**config.mk**
```make
export PLATFORM = asap7
export DESIGN_NAME = spi_master_tx
export DESIGN_NICKNAME = d
export VERILOG_FILES = /design/src/rtl/spi_bridge_pkg.sv /design/src/rtl/spi_clk_gen.sv /design/src/rtl/spi_master_tx.sv
export SDC_FILE = /design/constraint.sdc
export NUM_CORES = 1
export LEC_CHECK = 0
export BUFFER_PORTS_ARGS = -buffer_cell BUFx4_ASAP7_75t_R
export CORE_UTILIZATION = 54
export CORNER = WC
export DETAILED_ROUTE_END_ITERATION = 7
export PLACE_DENSITY = 0.73
export SYNTH_ARGS = -nofsm -noshare
export SYNTH_HDL_FRONTEND = slang
export SYNTH_SLANG_ARGS = --single-unit
export TNS_END_PERCENT = 50
```
**constraint.sdc**
```tcl
# times in ps, capacitances in fF
create_clock -name wr_clk -period 440 [get_ports wr_clk]
set_input_delay 22 -clock wr_clk [delete_from_list [all_inputs] [get_ports wr_clk]]
set_output_delay 22 -clock wr_clk [all_outputs]
set_load 1 [all_outputs]
```
**src/rtl/spi_bridge_pkg.sv**
```systemverilog
// Shared definitions for the SPI/I2C bridge.
//   spi_tx_state_t : state encoding of the SPI master transmitter FSM
//   SpiCpol/SpiCpha: SPI mode constants shared by transmitter and receiver (mode 0)
package spi_bridge_pkg;

    typedef enum logic [2:0] {
        StIdle,
        StFetch,
        StLoad,
        StShift,
        StHold,
        StGap
    } spi_tx_state_t;

    localparam logic SpiCpol = 1'b0;
    localparam logic SpiCpha = 1'b0;

endpackage

```
**src/rtl/spi_clk_gen.sv**
```systemverilog
// SPI clock generator: divides wr_clk by 2*CLK_DIV while enabled.
//   wr_clk      in  system clock
//   wr_rst_n    in  asynchronous active-low reset
//   en_i        in  run the divider; when low, sclk parks at its idle level and the
//                   divider restarts so the first edge comes CLK_DIV cycles after enable
//   sclk_o      out registered SPI clock level
//   sclk_rise_o out strobe: sclk goes high at the end of this cycle
//   sclk_fall_o out strobe: sclk goes low at the end of this cycle
module spi_clk_gen
    import spi_bridge_pkg::*;
#(
    parameter int unsigned CLK_DIV = 4
) (
    input  logic wr_clk,
    input  logic wr_rst_n,
    input  logic en_i,
    output logic sclk_o,
    output logic sclk_rise_o,
    output logic sclk_fall_o
);

    localparam int unsigned CntW = (CLK_DIV > 1) ? $clog2(CLK_DIV) : 1;

    logic [CntW-1:0] cnt_q, cnt_d;
    logic            sclk_q, sclk_d;
    logic            tick;

    assign tick = en_i && (cnt_q == CntW'(CLK_DIV - 1));

    always_comb begin
        cnt_d  = cnt_q;
        sclk_d = sclk_q;
        if (!en_i) begin
            cnt_d  = '0;
            sclk_d = SpiCpol;
        end else if (tick) begin
            cnt_d  = '0;
            sclk_d = ~sclk_q;
        end else begin
            cnt_d = cnt_q + 1'b1;
        end
    end

    always_ff @(posedge wr_clk or negedge wr_rst_n) begin
        if (!wr_rst_n) begin
            cnt_q  <= '0;
            sclk_q <= SpiCpol;
        end else begin
            cnt_q  <= cnt_d;
            sclk_q <= sclk_d;
        end
    end

    assign sclk_o      = sclk_q;
    assign sclk_rise_o = tick && !sclk_q;
    assign sclk_fall_o = tick && sclk_q;

endmodule

```
**src/rtl/spi_master_tx.sv**
```systemverilog
// SPI master transmitter, mode 0 (CPOL=0, CPHA=0), MSB first. Pops bytes from a TX FIFO
// read port and shifts them out under cs_n.
//   wr_clk, wr_rst_n   clock and asynchronous active-low reset
//   tx_enable          allows new frames and burst continuation
//   fifo_empty         TX FIFO empty flag
//   fifo_rd_data       FIFO data, valid the cycle after fifo_rd_en
//   fifo_rd_en         single-cycle pop strobe
//   sclk, cs_n, mosi   SPI bus (all registered)
//   busy               first pop until end of the inter-frame gap
//   byte_done          pulse on the last sclk fall of each byte
//   frame_done         pulse in the cycle cs_n returns high
// Build option SPI_MASTER_TX_BURST_EN: when defined, queued bytes are prefetched on the
// last rising edge and sent back to back in one frame; otherwise every byte is its own frame.
module spi_master_tx
    import spi_bridge_pkg::*;
#(
    parameter int unsigned DATA_WIDTH = 8,
    parameter int unsigned CLK_DIV    = 4
) (
    input  logic                  wr_clk,
    input  logic                  wr_rst_n,
    input  logic                  tx_enable,
    input  logic                  fifo_empty,
    input  logic [DATA_WIDTH-1:0] fifo_rd_data,
    output logic                  fifo_rd_en,
    output logic                  sclk,
    output logic                  cs_n,
    output logic                  mosi,
    output logic                  busy,
    output logic                  byte_done,
    output logic                  frame_done
);

    localparam int unsigned BitW = $clog2(DATA_WIDTH + 1);
    localparam int unsigned CntW = (CLK_DIV > 1) ? $clog2(CLK_DIV) : 1;

    // Prefetched data needs at least one cycle of slack before the byte boundary.
    if (CLK_DIV < 2) begin : g_div_check
        $error("spi_master_tx: CLK_DIV must be at least 2");
    end
    if (SpiCpol != 1'b0 || SpiCpha != 1'b0) begin : g_mode_check
        $error("spi_master_tx: only SPI mode 0 is implemented");
    end

    spi_tx_state_t         state_q, state_d;
    logic [DATA_WIDTH-1:0] shift_q, shift_d;
    logic [BitW-1:0]       bit_cnt_q, bit_cnt_d;
    logic [CntW-1:0]       cnt_q, cnt_d;
    logic                  cs_n_q, cs_n_d;
    logic                  mosi_q, mosi_d;
    logic                  rd_en_q, rd_en_d;
    logic                  busy_q, busy_d;
    logic                  byte_done_q, byte_done_d;
    logic                  frame_done_q, frame_done_d;
    logic                  sclk_rise, sclk_fall;

`ifdef SPI_MASTER_TX_BURST_EN
    logic                  pf_q, pf_d;   // a prefetched byte is on its way
    logic                  cap_q;        // fifo_rd_data carries the prefetched byte this cycle
    logic [DATA_WIDTH-1:0] hold_q;
`endif

    spi_clk_gen #(
        .CLK_DIV(CLK_DIV)
    ) u_clk_gen (
        .wr_clk     (wr_clk),
        .wr_rst_n   (wr_rst_n),
        .en_i       (state_q == StShift),
        .sclk_o     (sclk),
        .sclk_rise_o(sclk_rise),
        .sclk_fall_o(sclk_fall)
    );

    always_comb begin
        state_d      = state_q;
        shift_d      = shift_q;
        bit_cnt_d    = bit_cnt_q;
        cnt_d        = cnt_q;
        cs_n_d       = cs_n_q;
        mosi_d       = mosi_q;
        rd_en_d      = 1'b0;
        busy_d       = busy_q;
        byte_done_d  = 1'b0;
        frame_done_d = 1'b0;
`ifdef SPI_MASTER_TX_BURST_EN
        pf_d         = pf_q;
`endif
        unique case (state_q)
            StIdle: begin
                if (tx_enable && !fifo_empty) begin
                    rd_en_d = 1'b1;
                    busy_d  = 1'b1;
                    state_d = StFetch;
                end
            end
            StFetch: state_d = StLoad;
            StLoad: begin
                shift_d   = fifo_rd_data;
                mosi_d    = fifo_rd_data[DATA_WIDTH-1];
                cs_n_d    = 1'b0;
                bit_cnt_d = '0;
                state_d   = StShift;
            end
            StShift: begin
                if (sclk_rise) begin
                    bit_cnt_d = bit_cnt_q + 1'b1;
`ifdef SPI_MASTER_TX_BURST_EN
                    // Last rising edge of the byte is the only point a burst may extend.
                    if (bit_cnt_q == BitW'(DATA_WIDTH - 1) && tx_enable && !fifo_empty) begin
                        rd_en_d = 1'b1;
                        pf_d    = 1'b1;
                    end
`endif
                end
                if (sclk_fall) begin
                    shift_d = shift_q << 1;
                    if (bit_cnt_q == BitW'(DATA_WIDTH)) begin
                        byte_done_d = 1'b1;
                        cnt_d       = '0;
                        state_d     = StHold;
`ifdef SPI_MASTER_TX_BURST_EN
                        if (pf_q) begin
                            // With CLK_DIV=2 the data arrives in this very cycle.
                            shift_d   = cap_q ? fifo_rd_data : hold_q;
                            bit_cnt_d = '0;
                            pf_d      = 1'b0;
                            state_d   = StShift;
                        end
`endif
                    end
                    mosi_d = shift_d[DATA_WIDTH-1];
                end
            end
            StHold: begin
                cnt_d = cnt_q + 1'b1;
                if (cnt_q == CntW'(CLK_DIV - 1)) begin
                    cnt_d        = '0;
                    cs_n_d       = 1'b1;
                    mosi_d       = 1'b0;
                    frame_done_d = 1'b1;
                    state_d      = StGap;
                end
            end
            StGap: begin
                cnt_d = cnt_q + 1'b1;
                if (cnt_q == CntW'(CLK_DIV - 1)) begin
                    cnt_d   = '0;
                    busy_d  = 1'b0;
                    state_d = StIdle;
                end
            end
            default: state_d = StIdle;
        endcase
    end

    always_ff @(posedge wr_clk or negedge wr_rst_n) begin
        if (!wr_rst_n) begin
            state_q      <= StIdle;
            shift_q      <= '0;
            bit_cnt_q    <= '0;
            cnt_q        <= '0;
            cs_n_q       <= 1'b1;
            mosi_q       <= 1'b0;
            rd_en_q      <= 1'b0;
            busy_q       <= 1'b0;
            byte_done_q  <= 1'b0;
            frame_done_q <= 1'b0;
        end else begin
            state_q      <= state_d;
            shift_q      <= shift_d;
            bit_cnt_q    <= bit_cnt_d;
            cnt_q        <= cnt_d;
            cs_n_q       <= cs_n_d;
            mosi_q       <= mosi_d;
            rd_en_q      <= rd_en_d;
            busy_q       <= busy_d;
            byte_done_q  <= byte_done_d;
            frame_done_q <= frame_done_d;
        end
    end

`ifdef SPI_MASTER_TX_BURST_EN
    always_ff @(posedge wr_clk or negedge wr_rst_n) begin
        if (!wr_rst_n) begin
            pf_q   <= 1'b0;
            cap_q  <= 1'b0;
            hold_q <= '0;
        end else begin
            pf_q  <= pf_d;
            cap_q <= rd_en_q && (state_q == StShift);
            if (cap_q) begin
                hold_q <= fifo_rd_data;
            end
        end
    end
`endif

    assign fifo_rd_en = rd_en_q;
    assign cs_n       = cs_n_q;
    assign mosi       = mosi_q;
    assign busy       = busy_q;
    assign byte_done  = byte_done_q;
    assign frame_done = frame_done_q;

endmodule

```
==> impl_metrics.tcl, run 1 <==
set metrics [dict create \
    die_width_um 8.11 \
    crit_path_end_kind "register" \
    timing.rr.start "state_q[2]$_DFFE_PN0P_" \
    ys_types 31 \
    nets 199 \
    synth_compound_area_frac 0.220 \
    htree_levels 1 \
    post_synth_and_or_nand_nor_area_fraction 0.196 \
    cap_violations 0 \
    period_share 0.912 \
    rsz0062_at_grt "no" \
    final_core_util 0.675 \
    area_delta_synth_final_pct 20.4 \
    hold_violations 0 \
    grt_first_pass_wirelength_um 561 \
    clkTransAtPathRegs_ps 62 \
    synth_seq_cells 25 \
    power_mw 0.0598 \
    yosys.area_share.adder 0 \
    start_util 0.560 \
    crit_arrival_ps 456 \
    clock_skew_ps 8.16 \
    p_per_area_nw_per_um2 2470 \
    die_y_um 8.11 \
    fin_tns_setup_ps 0 \
    grt_start_max_net_pins 26 \
    synth_cells 139 \
    cts.path.max_buffers 2 \
    n_antenna_cell 0 \
    rows 22 \
    cp.required_ps 495 \
    wl_per_cell_um 1.46 \
    synth_comb_area_leader "compound AO/OA/AOI/OAI gates" \
    clock_latency_ps 73 \
    start_kind "register" \
    avgSynthCellArea_um2 0.145 \
    p_leak_nw 300 \
    worst_pin_slew_ps 166 \
    portBuffers 18 \
    synthesis.area_um2 20.1 \
    startpoint "state_q[2]$_DFFE_PN0P_" \
    hold_start "fifo_empty" \
    worstSetupPathType "register to register" \
    track_usage 0.0663 \
    drc_errors 0 \
    status "completed" \
    clock-sinks 25 \
    fmax_mhz 2490 \
    drive_gt1_frac 0.323 \
    peakVddDrop_mv 1.14 \
    first_pass_iters 3 \
    hold_path_class "input port to register" \
    yosysWarnings 1 \
    cts_setup_buffers 0 \
    die_area_um2 65.7 \
    routed_wirelength_um 336 \
    globalplace.congestion 0.484 \
    grt_overflow 0 \
    setup_viol 0 \
    synth_seq_area_share 0.471 \
    vias_per_cell 6.15 \
    synth_xor_area_frac 0.00797 \
    pin_count 19 \
    hpwl_um 258 \
    drv_slew 0 \
    clock-root-buffer "BUFx2" \
    via_count 1415 \
    ant_nets 0 \
    cts_resized 0 \
    cts_tree "done" \
    drtIter0Drc 45 \
    crit_path_max_fanout 13 \
    grt_pass1_vias 1297 \
    fin_crit_ps 401 \
    core_um2 35.9 \
    slew_headroom 0.482 \
    cts_buffers 3 \
]
[layout make-up]
class	instances	area [µm²]
fill	204	11.7
tie	25	1.09
multi-input combinational	84	8.54
clock buffer	4	0.292
timing repair buffer	27	2.49
tap	44	1.28
sequential	25	9.48
inverter	21	1.06
[sequential cells by signal, summed over array words and instances, names as in the netlist, 2 cells and up]
register / count
shift_q: 7
bit_cnt_q: 4
state_q: 3
cnt_q: 2
u_clk_gen.cnt_q: 2
[through the flow]
stage               setup slack (ps)  instances  hold WS [ps]  cell area (µm²)
global placement                45.3        221          45.2             23.6
global route                    25.6        230          7.32             24.2
CTS                             39.2        230          8.15             24.2
finish                          38.8        230          10.4             24.2
detailed placement              40.4        221          45.5             23.6
floorplan                       59.6        163         -20.8             21.2
[path summary, 6_finish.rpt]
path                                       endpoint  slack [ps]  depth (start not counted)
max                        bit_cnt_q[2]$_DFFE_PN0P_          39                          4
min                            fifo_rd_en$_DFF_PN0_          10                          4
max reg2reg                bit_cnt_q[2]$_DFFE_PN0P_          39                          4
min reg2reg                  shift_q[1]$_DFFE_PN0P_          81                          1
max in group asynchronous          cs_n$_DFFE_PN1P_         334                          3
min in group asynchronous    shift_q[3]$_DFFE_PN0P_          18                          3
[timing repair]
action,in CTS,in global routing
hold buffers,5,0
endpoints found under the hold margin,27,0
endpoints found under the setup margin,0,0
[per-layer routing]
layer | up-vias | GRT usage | wire length (µm)
M6 | 0 | 0 | 0
M1 | 540 | - | -
M2 | 796 | 0.144 | 130
M5 | 0 | 0.0262 | 11
M3 | 64 | 0.141 | 174
M7 | - | 0 | 0
M4 | 15 | 0.0131 | 19
[placed cells by master, fill, tap and decap left out, drive strengths merged]
master | netlist | final
OR5 | 1 | 1
DFFASRHQN | 25 | 25
NAND2 | 11 | 11
NOR2 | 3 | 3
AND3 | 6 | 6
NOR3 | 1 | 1
AOI21 | 7 | 7
AO32 | 2 | 2
XOR2 | 1 | 1
OA21 | 9 | 9
AO21 | 11 | 11
TIEHI | 1 | 25
AOI211 | 1 | 1
AO221 | 1 | 1
AND4 | 2 | 2
BUF | 8 | 31
OR4 | 4 | 4
OAI21 | 3 | 3
AND2 | 6 | 6
INV | 21 | 21
OA211 | 7 | 7
OR3 | 8 | 8
[worst max-delay path: stages (launching register included)]
cell         delay [ps]
DFFASRHQNx1         152
INVx8                30
OR3x2                87
OR5x1                92
NAND2x2              20
[report_power, final]
part | switching [mW] | leakage [nW] | total [mW] | internal (mW)
Combinational | 0.00290 | 243 | 0.00541 | 0.00227
Sequential | 0 | 52.8 | 0.0324 | 0.0323
Clock | 0.0148 | 3.77 | 0.0220 | 0.00723
Total | 0.0177 | 300 | 0.0598 | 0.0418
[cell families after synthesis]
logic type                count (synthesis)
and+or+nand+nor                          42
AOI/OAI and AO/OA                        41
buffers and inverters                    29
DFF                                      25
xor gates and xnor gates                  1
other                                     1
[synthesized netlist by cell type]
cell type    instances  area (µm²)
AND2x2               6       0.525
AND3x1               6       0.525
AND4x1               1       0.102
AND4x2               1       0.117
AO21x1              10       0.875
AO21x2               1       0.102
AO221x1              1       0.146
AO32x1               2       0.233
AOI211x1             1       0.175
AOI21x1              7       0.816
BUFx12f              1       0.262
BUFx2                3       0.219
BUFx3                1      0.0875
BUFx6f               3       0.437
DFFASRHQNx1         25        9.48
INVx1               19       0.831
INVx4                1      0.0875
INVx8                1       0.146
NAND2x1             10       0.875
NAND2x2              1       0.146
NOR2x1               3       0.262
NOR3x1               1       0.160
OA211x2              7       0.816
OA21x2               9       0.919
OAI21x1              3       0.350
OR3x1                7       0.612
OR3x2                1       0.102
OR4x1                4       0.408
OR5x1                1       0.117
TIEHIx1              1      0.0437
XOR2x2               1       0.160
Note: power is estimated with default switching activity, not from simulation.
==> run 2, diff against run 1 <==
--- a/config.mk
+++ b/config.mk
@@ -6,10 +6,13 @@
 export NUM_CORES = 1
 export LEC_CHECK = 0
 export BUFFER_PORTS_ARGS = -buffer_cell BUFx4_ASAP7_75t_R
-export CORE_UTILIZATION = 54
+export CELL_PAD_IN_SITES_DETAIL_PLACEMENT = 0
+export CELL_PAD_IN_SITES_GLOBAL_PLACEMENT = 1
+export CORE_UTILIZATION = 46
 export CORNER = WC
+export CTS_CLUSTER_SIZE = 28
 export DETAILED_ROUTE_END_ITERATION = 7
-export PLACE_DENSITY = 0.73
+export PLACE_DENSITY = 0.77
 export SYNTH_ARGS = -nofsm -noshare
 export SYNTH_HDL_FRONTEND = slang
 export SYNTH_SLANG_ARGS = --single-unit
==> impl_metrics.tcl, run 2 (same netlist as run 1, synthesis figures left out) <==
set metrics [dict create \
    status "completed" \
    area_delta_synth_final_pct 22.7 \
    nets 202 \
    grt_overflow 0 \
    cts_buffers 3 \
    cp.required_ps 488 \
    drive_gt1_frac 0.333 \
    htree_levels 1 \
    worst_pin_slew_ps 172 \
    r2r_setup_slack_ps 28 \
    cp_num_buf_inv 1 \
    grt_first_pass_wirelength_um 600 \
    final_cell_mix "DFFASRHQNx1 (25), TIEHIx1 (25), INVx1 (19)" \
    peakVddDrop_mv 1.22 \
    crit_family "simple AND/OR/NAND/NOR gates" \
    clock_latency_ps 76 \
    hpwl_um 268 \
    die_width_um 8.62 \
    die_area_um2 74.2 \
    n_antenna_cell 0 \
    crit_path_max_fanout 13 \
    largest_reg_flops 7 \
    period_share 0.937 \
    grt_pass1_vias 1373 \
    start_util 0.472 \
    start_kind "register" \
    vias_per_cell 5.98 \
    cpPeakStageDelay_ps 154 \
    track_usage 0.0620 \
    power_mw 0.0669 \
    hold_start "fifo_empty" \
    timing.rr.start "state_q[2]$_DFFE_PN0P_" \
    die_y_um 8.62 \
    regMostFlops "shift_q" \
    hold_violations 0 \
    cp_slowest_cell "DFFASRHQNx1" \
    clock_skew_ps 9.96 \
    hold_ws_ps 4.05 \
    ant_nets 0 \
    drtIter0Drc 49 \
    fin_crit_ps 412 \
    clock-root-buffer "BUFx2" \
    crit_arrival_ps 461 \
    setup_viol 0 \
    pin_count 19 \
    cts.path.max_buffers 2 \
    cp_cell_sequence "INVx8, OR3x2, OR5x1, NAND2x2" \
    rows 24 \
    fin_tns_setup_ps 0 \
    dp_slack_ps 41.5 \
    via_count 1418 \
    cts_hold_buf 6 \
    portBuffers 18 \
    fin_ws_ps 27.6 \
    grt_start_max_net_pins 26 \
    first_pass_iters 2 \
    reg_top3 "shift_q: 7 flops, bit_cnt_q: 4 flops, state_q: 3 flops" \
    rsz0062_at_grt "no" \
    p_per_area_nw_per_um2 2710 \
    drv_slew 0 \
    drc_errors 0 \
    slew_headroom 0.464 \
    num-fill-cells 244 \
    globalplace.congestion 0.492 \
    hold_path_end "fifo_rd_en$_DFF_PN0_" \
    cap_violations 0 \
    r2r-end "bit_cnt_q[2]$_DFFE_PN0P_" \
    cts_tree "done" \
    crit_path_end_kind "register" \
    worstSetupPathType "register to register" \
    clkTransAtPathRegs_ps 69 \
    routed_wirelength_um 356 \
    fmax_mhz 2420 \
    hold_path_class "input port to register" \
    core_um2 42.7 \
    rr_worst_depth 4 \
    hold_depth 4 \
    clock-sinks 25 \
    wl_per_cell_um 1.50 \
    p_leak_nw 308 \
    cts_setup_buffers 0 \
    cts_resized 0 \
]
-- run 2: cell types whose count changed in the layout (fill, tap and decap cells not counted) --
cell	delta
BUFx2	+2
BUFx10	+1
-- run 2: worst min-delay path, cell delays in order --
cell and delay (ps):
BUFx4 27, INVx1 13, AND3x1 26, BUFx2 29
-- run 2: report_power, final --
group | total (mW) | switching, mW | internal, mW
registers | 0.0324 | 0 | 0.0323
clock network | 0.0290 | 0.0160 | 0.0130
logic | 0.00558 | 0.00297 | 0.00235
total | 0.0669 | 0.0189 | 0.0477
-- run 2: final cells by class --
type	count	area [µm²]	area share
well taps	48	1.40	0.0566
repair buffers	30	2.71	0.110
inverters	21	1.06	0.0431
clock buffers	4	0.423	0.0171
flip-flops and latches	25	9.48	0.383
tie cells	25	1.09	0.0442
multi-input cells	84	8.54	0.346
-- run 2: how the worst max path moves through the flow --
| stage | endpoint | depth (start not counted) | slack, ps | start |
|---|---|---|---|---|
| after floorplan | bit_cnt_q[2]$_DFFE_PN0P_ | 6 | 60 | state_q[2]$_DFFE_PN0P_ |
| final | bit_cnt_q[2]$_DFFE_PN0P_ | 4 | 28 | state_q[2]$_DFFE_PN0P_ |
| after CTS | bit_cnt_q[2]$_DFFE_PN0P_ | 4 | 30 | state_q[2]$_DFFE_PN0P_ |
| after global placement | bit_cnt_q[2]$_DFFE_PN0P_ | 4 | 46 | state_q[2]$_DFFE_PN0P_ |
| after detailed placement | bit_cnt_q[2]$_DFFE_PN0P_ | 4 | 41 | state_q[2]$_DFFE_PN0P_ |
| after global routing | bit_cnt_q[2]$_DFFE_PN0P_ | 4 | 20 | state_q[2]$_DFFE_PN0P_ |
-- run 2: per-layer routing --
metal | routed length [µm] | track usage | share of wire
M3 | 184 | 0.130 | 0.52
M5 | 15 | 0.0262 | 0.042
M4 | 19 | 0.0109 | 0.053
M2 | 137 | 0.135 | 0.38
M7 | 0 | 0 | 0
M6 | 0 | 0 | 0
-- run 2: stage by stage --
| stage | area [µm²] | util | std cells |
|---|---|---|---|
| floorplan | 21.2 | - | 163 |
| global placement | 23.9 | 0.559 | 227 |
| detailed placement | 23.9 | 0.559 | 227 |
| CTS | 24.7 | 0.579 | 237 |
| global route | 24.7 | 0.579 | 237 |
| finish | 24.7 | 0.579 | 237 |
==> run 3, diff against run 2 <==
--- a/config.mk
+++ b/config.mk
@@ -5,11 +5,13 @@
 export SDC_FILE = /design/constraint.sdc
 export NUM_CORES = 1
 export LEC_CHECK = 0
+export ABC_CLOCK_PERIOD_IN_PS = 440
 export BUFFER_PORTS_ARGS = -buffer_cell BUFx4_ASAP7_75t_R
 export CELL_PAD_IN_SITES_DETAIL_PLACEMENT = 0
 export CELL_PAD_IN_SITES_GLOBAL_PLACEMENT = 1
 export CORE_UTILIZATION = 46
 export CORNER = WC
+export CTS_BUF_LIST = BUFx16f_ASAP7_75t_R
 export CTS_CLUSTER_SIZE = 28
 export DETAILED_ROUTE_END_ITERATION = 7
 export PLACE_DENSITY = 0.77
==> impl_metrics.tcl, run 3 (same netlist as run 1, synthesis figures left out) <==
set metrics [dict create \
    crit_family "simple AND/OR/NAND/NOR gates" \
    fmax_mhz 2490 \
    vias_per_cell 5.88 \
    dp_cells 227 \
    clock-root-buffer "BUFx16f" \
    hold_violations 0 \
    cp_cell_sequence "INVx8, OR3x2, OR5x1, NAND2x2" \
    grt_first_pass_wirelength_um 584 \
    die_y_um 8.62 \
    routed_wirelength_um 349 \
    rsz0062_at_grt "no" \
    clock_skew_ps 2.79 \
    start_kind "register" \
    die_area_um2 74.2 \
    wl_per_cell_um 1.50 \
    seqCellArea_um2 9.48 \
    fin_tns_setup_ps 0 \
    ant_nets 0 \
    globalplace.congestion 0.492 \
    num-fill-cells 237 \
    start_util 0.472 \
    hpwl_um 268 \
    via_count 1365 \
    rows 24 \
    drv_slew 0 \
    cp.depth 4 \
    clkTransAtPathRegs_ps 16 \
    timing.rr.start "state_q[2]$_DFFE_PN0P_" \
    cp.required_ps 459 \
    cp_num_buf_inv 1 \
    period_share 0.913 \
    setup_viol 0 \
    worst_pin_slew_ps 133 \
    clock-sinks 25 \
    area_delta_synth_final_pct 23.9 \
    p_leak_nw 317 \
    grt_overflow 0 \
    core_um2 42.7 \
    nets 197 \
    status "completed" \
    endpoint "bit_cnt_q[2]$_DFFE_PN0P_" \
    cts_setup_buffers 0 \
    finalNonFillerCells 232 \
    m3WireLength_um 177 \
    cts_tree "done" \
    htree_levels 1 \
    final_core_util 0.584 \
    track_usage 0.0611 \
    cpPeakStageDelay_ps 137 \
    m2_length_um 137 \
    fin_ws_ps 38.1 \
    pin_count 19 \
    cp_slowest_cell "DFFASRHQNx1" \
    p_per_area_nw_per_um2 3780 \
    crit_path_end_kind "register" \
    grt_pass1_vias 1312 \
    cts.path.max_buffers 2 \
    startpoint "state_q[2]$_DFFE_PN0P_" \
    first_pass_iters 2 \
    n_antenna_cell 0 \
    die_width_um 8.62 \
    crit_path_max_fanout 13 \
    cts_buffers 3 \
    rr_worst_depth 4 \
    clock_latency_ps 51 \
    fin_crit_ps 402 \
    drive_gt1_frac 0.315 \
    hold_path_class "input port to async pin" \
    portBuffers 18 \
    m4_length_um 17 \
    peakVddDrop_mv 1.47 \
    reg_top3 "shift_q: 7 flops, bit_cnt_q: 4 flops, state_q: 3 flops" \
    largest_reg_flops 7 \
    drtIter0Drc 18 \
    crit_arrival_ps 421 \
    drc_errors 0 \
    cap_violations 0 \
    r2r_setup_slack_ps 38 \
    slew_headroom 0.584 \
    worstSetupPathType "register to register" \
    multiInputGateArea_um2 8.54 \
    r2r-end "bit_cnt_q[2]$_DFFE_PN0P_" \
    dp_slack_ps 41.5 \
    final_cell_mix "DFFASRHQNx1 (25), TIEHIx1 (25), INVx1 (19)" \
    regMostFlops "shift_q" \
    grt_start_max_net_pins 26 \
]
-- run 3: area by class of cell --
cell class,instances,share of cell area
Clock inverter,1,0.00234
Tie cell,25,0.0438
Clock buffer,3,0.0386
Tap cell,48,0.0561
Multi-Input combinational cell,84,0.342
Timing Repair Buffer,25,0.0941
Inverter,21,0.0427
Sequential cell,25,0.380
-- run 3: worst min-delay path by stage --
stage	startpoint	endpoint	slack, ps	cells after the start
2_1_floorplan	wr_rst_n	cs_n$_DFFE_PN1P_	-21	0
3_3_place_gp	wr_rst_n	shift_q[3]$_DFFE_PN0P_	46	1
3_5_place_dp	wr_rst_n	shift_q[2]$_DFFE_PN0P_	47	1
4_1_cts	wr_rst_n	state_q[2]$_DFFE_PN0P_	12	2
5_1_grt	tx_enable	fifo_rd_en$_DFF_PN0_	13	2
6_report	wr_rst_n	shift_q[3]$_DFFE_PN0P_	10	2
-- run 3: what timing repair did --
item | CTS | global route
resized for setup | 0 | 0
hold buffers | 1 | 0
endpoints found under the hold margin | 24 | 0
-- run 3: through the flow --
stage                     power (mW)  hold slack (ps)  area [µm²]
after floorplan               0.0352            -20.8        21.2
after global routing          0.0970             13.1        24.9
after global placement        0.0384             46.0        23.9
final                         0.0942             9.90        24.9
after detailed placement      0.0384             47.1        23.9
after CTS                     0.0948             11.7        24.9
-- run 3: metal layers --
layer  GRT usage  up-vias  share of wire
M3         0.124       58           0.51
M6             0        0              0
M1             -      536              -
M2         0.135      755           0.39
M5        0.0279        0          0.046
M7             0        -              0
M4        0.0109       16          0.049
-- run 3: where the power goes --
| group | internal, mW | switching (mW) | total [mW] |
|---|---|---|---|
| sequential | 0.0328 | 0 | 0.0329 |
| combinational | 0.00201 | 0.00284 | 0.00509 |
| clock | 0.0374 | 0.0188 | 0.0563 |
